$ cat src/rtl/input_conditioner.sv
`timescale 1ns/1ps
`default_nettype none
// ============================================================================
//  Module   : input_conditioner
//  Purpose  : Two-channel front end for the two-input state machine.
//             Each channel: SYNC_STAGES-flop synchronizer, consecutive-sample
//             debouncer, registered one-cycle rise/fall strobes.
//  Option   : define INPUT_CONDITIONER_GLITCH_CNT_EN to add saturating
//             per-channel counters of aborted (glitch) transitions.
//  Revision : 1.0  initial release
// ============================================================================
module input_conditioner #(
   parameter int SYNC_STAGES     = 2,
   parameter int DEBOUNCE_CYCLES = 4,
   parameter int GLITCH_W        = 16
) (
   input  logic                clk,
   input  logic                rst,
   input  logic                in0_raw,
   input  logic                in1_raw,
   output logic                in0,
   output logic                in1,
   output logic                in0_rise,
   output logic                in0_fall,
   output logic                in1_rise,
   output logic                in1_fall
`ifdef INPUT_CONDITIONER_GLITCH_CNT_EN
   ,
   output logic [GLITCH_W-1:0] in0_glitch_cnt,
   output logic [GLITCH_W-1:0] in1_glitch_cnt
`endif
);

   localparam int                 c_CNT_W = $clog2(DEBOUNCE_CYCLES + 1);
   localparam logic [c_CNT_W-1:0] c_DEB   = c_CNT_W'(DEBOUNCE_CYCLES);

   typedef enum logic [1:0] {
      S_LO      = 2'd0,
      S_PEND_HI = 2'd1,
      S_HI      = 2'd2,
      S_PEND_LO = 2'd3
   } state_t;

   // Reject parameter values the structure cannot honour.
   if (SYNC_STAGES < 2) begin : g_bad_sync_stages
      $error("SYNC_STAGES must be at least 2");
   end
   if (DEBOUNCE_CYCLES < 1) begin : g_bad_debounce
      $error("DEBOUNCE_CYCLES must be at least 1");
   end
   if (GLITCH_W < 1) begin : g_bad_glitch_w
      $error("GLITCH_W must be at least 1");
   end

   logic [1:0] w_raw;
   logic [1:0] w_out;
   logic [1:0] w_rise;
   logic [1:0] w_fall;
`ifdef INPUT_CONDITIONER_GLITCH_CNT_EN
   logic [1:0][GLITCH_W-1:0] w_gcnt;
`endif

   assign w_raw = {in1_raw, in0_raw};

   for (genvar ch = 0; ch < 2; ch++) begin : g_ch
      logic [SYNC_STAGES-1:0] r_sync;
      logic                   w_sync;
      state_t                 r_state;
      state_t                 w_state_nxt;
      logic [c_CNT_W-1:0]     r_cnt;
      logic [c_CNT_W-1:0]     w_cnt_nxt;
      logic [c_CNT_W-1:0]     w_cnt_inc;
      logic                   r_rise;
      logic                   r_fall;
      logic                   w_rise_nxt;
      logic                   w_fall_nxt;

      // Plain flop chain: no logic between stages so metastability can settle.
      always_ff @(posedge clk or posedge rst) begin
         if (rst) r_sync <= '0;
         else     r_sync <= {r_sync[SYNC_STAGES-2:0], w_raw[ch]};
      end

      assign w_sync    = r_sync[SYNC_STAGES-1];
      // Count is 0 in the stable states, so this also yields "becomes 1" there.
      assign w_cnt_inc = r_cnt + 1'b1;

      // Debounce state, run counter and edge strobes.
      always_ff @(posedge clk or posedge rst) begin
         if (rst) begin
            r_state <= S_LO;
            r_cnt   <= '0;
            r_rise  <= 1'b0;
            r_fall  <= 1'b0;
         end else begin
            r_state <= w_state_nxt;
            r_cnt   <= w_cnt_nxt;
            r_rise  <= w_rise_nxt;
            r_fall  <= w_fall_nxt;
         end
      end

      // Next state: count consecutive samples that disagree with the output.
      always_comb begin
         w_state_nxt = r_state;
         w_cnt_nxt   = '0;
         w_rise_nxt  = 1'b0;
         w_fall_nxt  = 1'b0;
         case (r_state)
            S_LO, S_PEND_HI: begin
               if (w_sync) begin
                  if (w_cnt_inc == c_DEB) begin
                     w_state_nxt = S_HI;
                     w_rise_nxt  = 1'b1;
                  end else begin
                     w_state_nxt = S_PEND_HI;
                     w_cnt_nxt   = w_cnt_inc;
                  end
               end else begin
                  w_state_nxt = S_LO;
               end
            end
            S_HI, S_PEND_LO: begin
               if (!w_sync) begin
                  if (w_cnt_inc == c_DEB) begin
                     w_state_nxt = S_LO;
                     w_fall_nxt  = 1'b1;
                  end else begin
                     w_state_nxt = S_PEND_LO;
                     w_cnt_nxt   = w_cnt_inc;
                  end
               end else begin
                  w_state_nxt = S_HI;
               end
            end
            default: w_state_nxt = S_LO;
         endcase
      end

      assign w_out[ch]  = (r_state == S_HI) || (r_state == S_PEND_LO);
      assign w_rise[ch] = r_rise;
      assign w_fall[ch] = r_fall;

`ifdef INPUT_CONDITIONER_GLITCH_CNT_EN
      logic                w_glitch;
      logic [GLITCH_W-1:0] r_gcnt;

      // A pending change that reverts before acceptance is a glitch.
      assign w_glitch = ((r_state == S_PEND_HI) && !w_sync) ||
                        ((r_state == S_PEND_LO) &&  w_sync);

      // Saturating glitch counter.
      always_ff @(posedge clk or posedge rst) begin
         if (rst)                            r_gcnt <= '0;
         else if (w_glitch && (r_gcnt != '1)) r_gcnt <= r_gcnt + 1'b1;
      end

      assign w_gcnt[ch] = r_gcnt;
`endif
   end

   assign in0      = w_out[0];
   assign in1      = w_out[1];
   assign in0_rise = w_rise[0];
   assign in0_fall = w_fall[0];
   assign in1_rise = w_rise[1];
   assign in1_fall = w_fall[1];
`ifdef INPUT_CONDITIONER_GLITCH_CNT_EN
   assign in0_glitch_cnt = w_gcnt[0];
   assign in1_glitch_cnt = w_gcnt[1];
`endif

endmodule
`default_nettype wire
$ cat config.mk
export PLATFORM = ihp-sg13g2
export DESIGN_NAME = input_conditioner
export DESIGN_NICKNAME = d
export VERILOG_FILES = /design/src/rtl/input_conditioner.sv
export SDC_FILE = /design/constraint.sdc
export NUM_CORES = 1
export LEC_CHECK = 0
export BUFFER_PORTS_ARGS = -buffer_cell sg13g2_buf_1
export CAP_MARGIN = 20
export CORE_AREA = 18 18 81 84
export DETAILED_ROUTE_END_ITERATION = 12
export DIE_AREA = 0 0 99 102
export SLEW_MARGIN = 0
export SYNTH_ARGS = -nofsm -noshare
export SYNTH_HDL_FRONTEND = slang
export SYNTH_SLANG_ARGS = --single-unit
$ cat constraint.sdc
create_clock -name clk -period 2.1 [get_ports clk]
set_clock_uncertainty 0.1 [all_clocks]
set_input_delay 0.21 -clock clk [delete_from_list [all_inputs] [get_ports clk]]
set_output_delay 0.21 -clock clk [all_outputs]
set_load 0.03 [all_outputs]
==> impl_metrics.py <==
metrics = {
    "timing": {
        "fin_ws_ns": 1.20,
        "hold_viol": 0,
        "rsz0062_at_grt": "false",
        "drv_fanout": 0,
        "worst_pin_slew_ns": 0.181,
        "min_period_over_period_pct": 42.8,
        "fmax_ghz": 1.11,
        "setup_violations": 0,
        "whs_ns": 0.0995,
        "setup_tns_ns": 0,
        "report.final.slew_viol_count": 0,
        "period_needed_ns": 0.899,
        "relSlewSlack_pct": 92.8,
    },
    "route": {
        "drcViolationCount": 0,
        "dr.pass1.iters": 2,
        "drt_first_iter_violations": 19,
        "vias_per_cell": 5.39,
        "wl_um": 1260,
        "wl_per_cell_um": 20.7,
        "drtAntennaViolNets": 0,
        "via_count": 329,
    },
    "clock_network": {
        "ctsRootBufferMaster": "buf_2",
        "htreeDepth": 2,
        "cts.sinks": 16,
        "cts_resized": 0,
        "cts_setup_buffers": 0,
        "cts_tree": "built",
        "clkLatencyLatePin_ns": 0.18,
        "clkTransAtPathRegs_ns": 0.05,
        "cts_made_buffers": 5,
        "cts_buffer_depth": 2,
    },
    "grt": {
        "grt_overflow": 0,
        "antenna_found_initial": 0,
        "grt_pass1_wl_um": 2070,
        "track_usage_pct": 2.11,
        "grt_max_degree": 8,
        "grt_pass1_vias": 359,
    },
    "logic_synthesis": {
        "syn-num-nets": 47,
        "ys_seq_area_share_pct": 75.1,
        "synthMuxAreaShare_pct": 3.48,
        "yosys.area_share.simple_pct": 12.2,
        "syn_avg_cell_area_sq_um": 24.3,
        "synth-compound-area-share_pct": 0,
        "syn_area_sq_um": 1040,
        "ys_ff_latch": 16,
        "synth-xor-area-share_pct": 5.57,
        "synth_comb_area_leader": "simple AND/OR/NAND/NOR gates",
        "synth_cells": 43,
        "yosysWarnings": 1,
        "synth.distinct_cells": 8,
    },
    "critical_path": {
        "r2r_start": "g_ch[1].r_cnt[0]",
        "cp.arrival_ns": 0.59,
        "critPathKind": "register to primary output",
        "cp-endpoint": "in1",
        "crit_buf_inv": 1,
        "ff2ff_path_depth": 2,
        "cpMaxStageDelayCell": "dfrbpq_1",
        "crit_family": "flip-flops",
        "cpPeakStageDelay_ns": 0.24,
        "path_depth": 1,
        "crit_chain": "buf_1",
        "reg2reg_to": "g_ch[1].r_state[1]",
        "critPathMaxFanout": 5,
        "critPathLaunchType": "register",
        "cp.required_ns": 1.79,
        "r2r_setup_slack_ns": 1.31,
        "crit_start": "g_ch[1].r_state[1]",
        "worstSetupEndpointType": "primary output",
    },
    "layout": {
        "syn_to_final_growth_pct": 15.1,
        "fin_nets": 67,
        "drive_gt1_share_pct": 8.20,
        "layout_commonest_cell": "dfrbpq_1",
        "antennaDiodeCount": 0,
        "most-common-layout-cells": "dfrbpq_1 (16), buf_1 (11), inv_1 (7)",
        "finish.utilization_pct": 30.0,
    },
    "place": {
        "port_buffers": 9,
        "finalWeightedCongestion": 0.472,
        "dp_slack_ns": 1.04,
        "place_hpwl_um": 1000,
    },
    "die": {
        "tap_cells": 0,
        "initial_utilization_pct": 26.0,
        "core-area_sq_um": 4010,
        "io_pins": 10,
        "fp.dieH_um": 102,
        "die_x_um": 99,
        "die_area_sq_um": 10100,
        "row_count": 17,
    },
    "pwr": {
        "power.leakage_nw": 179,
        "power_density_nw_per_um2": 621,
        "power_mw": 0.746,
        "peakVddDrop_v": 0.00136,
    },
    "status": {
        "status": "completed",
    },
    "hold_path": {
        "hold_class": "register to register",
    },
    "flow_run": {
        "maxCapViolCount": 0,
    },
}
## worst min-delay path by stage
| stage | start | end | slack (ns) | cells past startpoint |
|---|---|---|---|---|
| CTS | in1_raw | g_ch[1].r_sync[0] | 0.004 | 1 |
| detailed placement | g_ch[0].r_sync[0] | g_ch[0].r_sync[1] | 0.09 | 0 |
| floorplan | g_ch[0].r_sync[0] | g_ch[0].r_sync[1] | 0.08 | 0 |
| global route | g_ch[0].r_sync[0] | g_ch[0].r_sync[1] | 0.11 | 0 |
| finish | g_ch[0].r_sync[0] | g_ch[0].r_sync[1] | 0.1 | 0 |
| global placement | g_ch[0].r_sync[0] | g_ch[0].r_sync[1] | 0.09 | 0 |
## area by class of cell
type	instances	area [sq um]
sequential	16	784
timing repair buffer	13	112
fill	269	2810
clock buffer	5	45.4
multi-input combinational	20	221
inverter	7	38.1
## registers in the layout, indices dropped and copies added, names as in the netlist
register,cells
in1_rise,1
in0_rise,1
in0_fall,1
g_ch.r_sync,4
in1_fall,1
g_ch.r_cnt,6
g_ch.r_state,2
## power by group
group          switching (mW)  internal [mW]  total [mW]
Clock                  0.0624         0.0470       0.110
Combinational          0.0634         0.0490       0.112
Sequential             0.0350          0.489       0.524
## timing repair
action | 4_1_cts | 5_1_grt
hold buffers | 0 | 2
setup endpoints to repair | 0 | 0
endpoints found under the hold margin | 0 | 2
## synthesized netlist by cell type, drive strengths merged
cell type / instances / share of area, %
dfrbpq: 16 / 75
inv: 7 / 3.7
xnor2: 4 / 5.6
mux2: 2 / 3.5
nand3b: 2 / 2.4
nor3: 6 / 5.2
and2: 2 / 1.7
nor2: 4 / 2.8
## metrics by stage
step,std cells,instance area (sq um)
after global placement,54,1120
final,61,1200
after floorplan,43,1040
after CTS,59,1170
after global routing,61,1200
after detailed placement,54,1120
## layer usage
| layer | GRT usage, % | vias to the layer above | routed length (um) |
|---|---|---|---|
| Metal5 | 0 | - | 0 |
| Metal4 | 0 | 0 | 0 |
| Metal2 | 5.45 | 145 | 659 |
| Metal3 | 3.20 | 0 | 604 |
| Metal1 | - | 184 | - |
## logic make-up (layout without fill, tap and decap cells)
| family | after synthesis | in the layout |
|---|---|---|
| and+or+nand+nor | 14 | 14 |
| buffers and inverters | 7 | 25 |
| muxes | 2 | 2 |
| xor gates and xnor gates | 4 | 4 |
| DFF | 16 | 16 |
No activity file was read; power rests on OpenSTA's default activity.
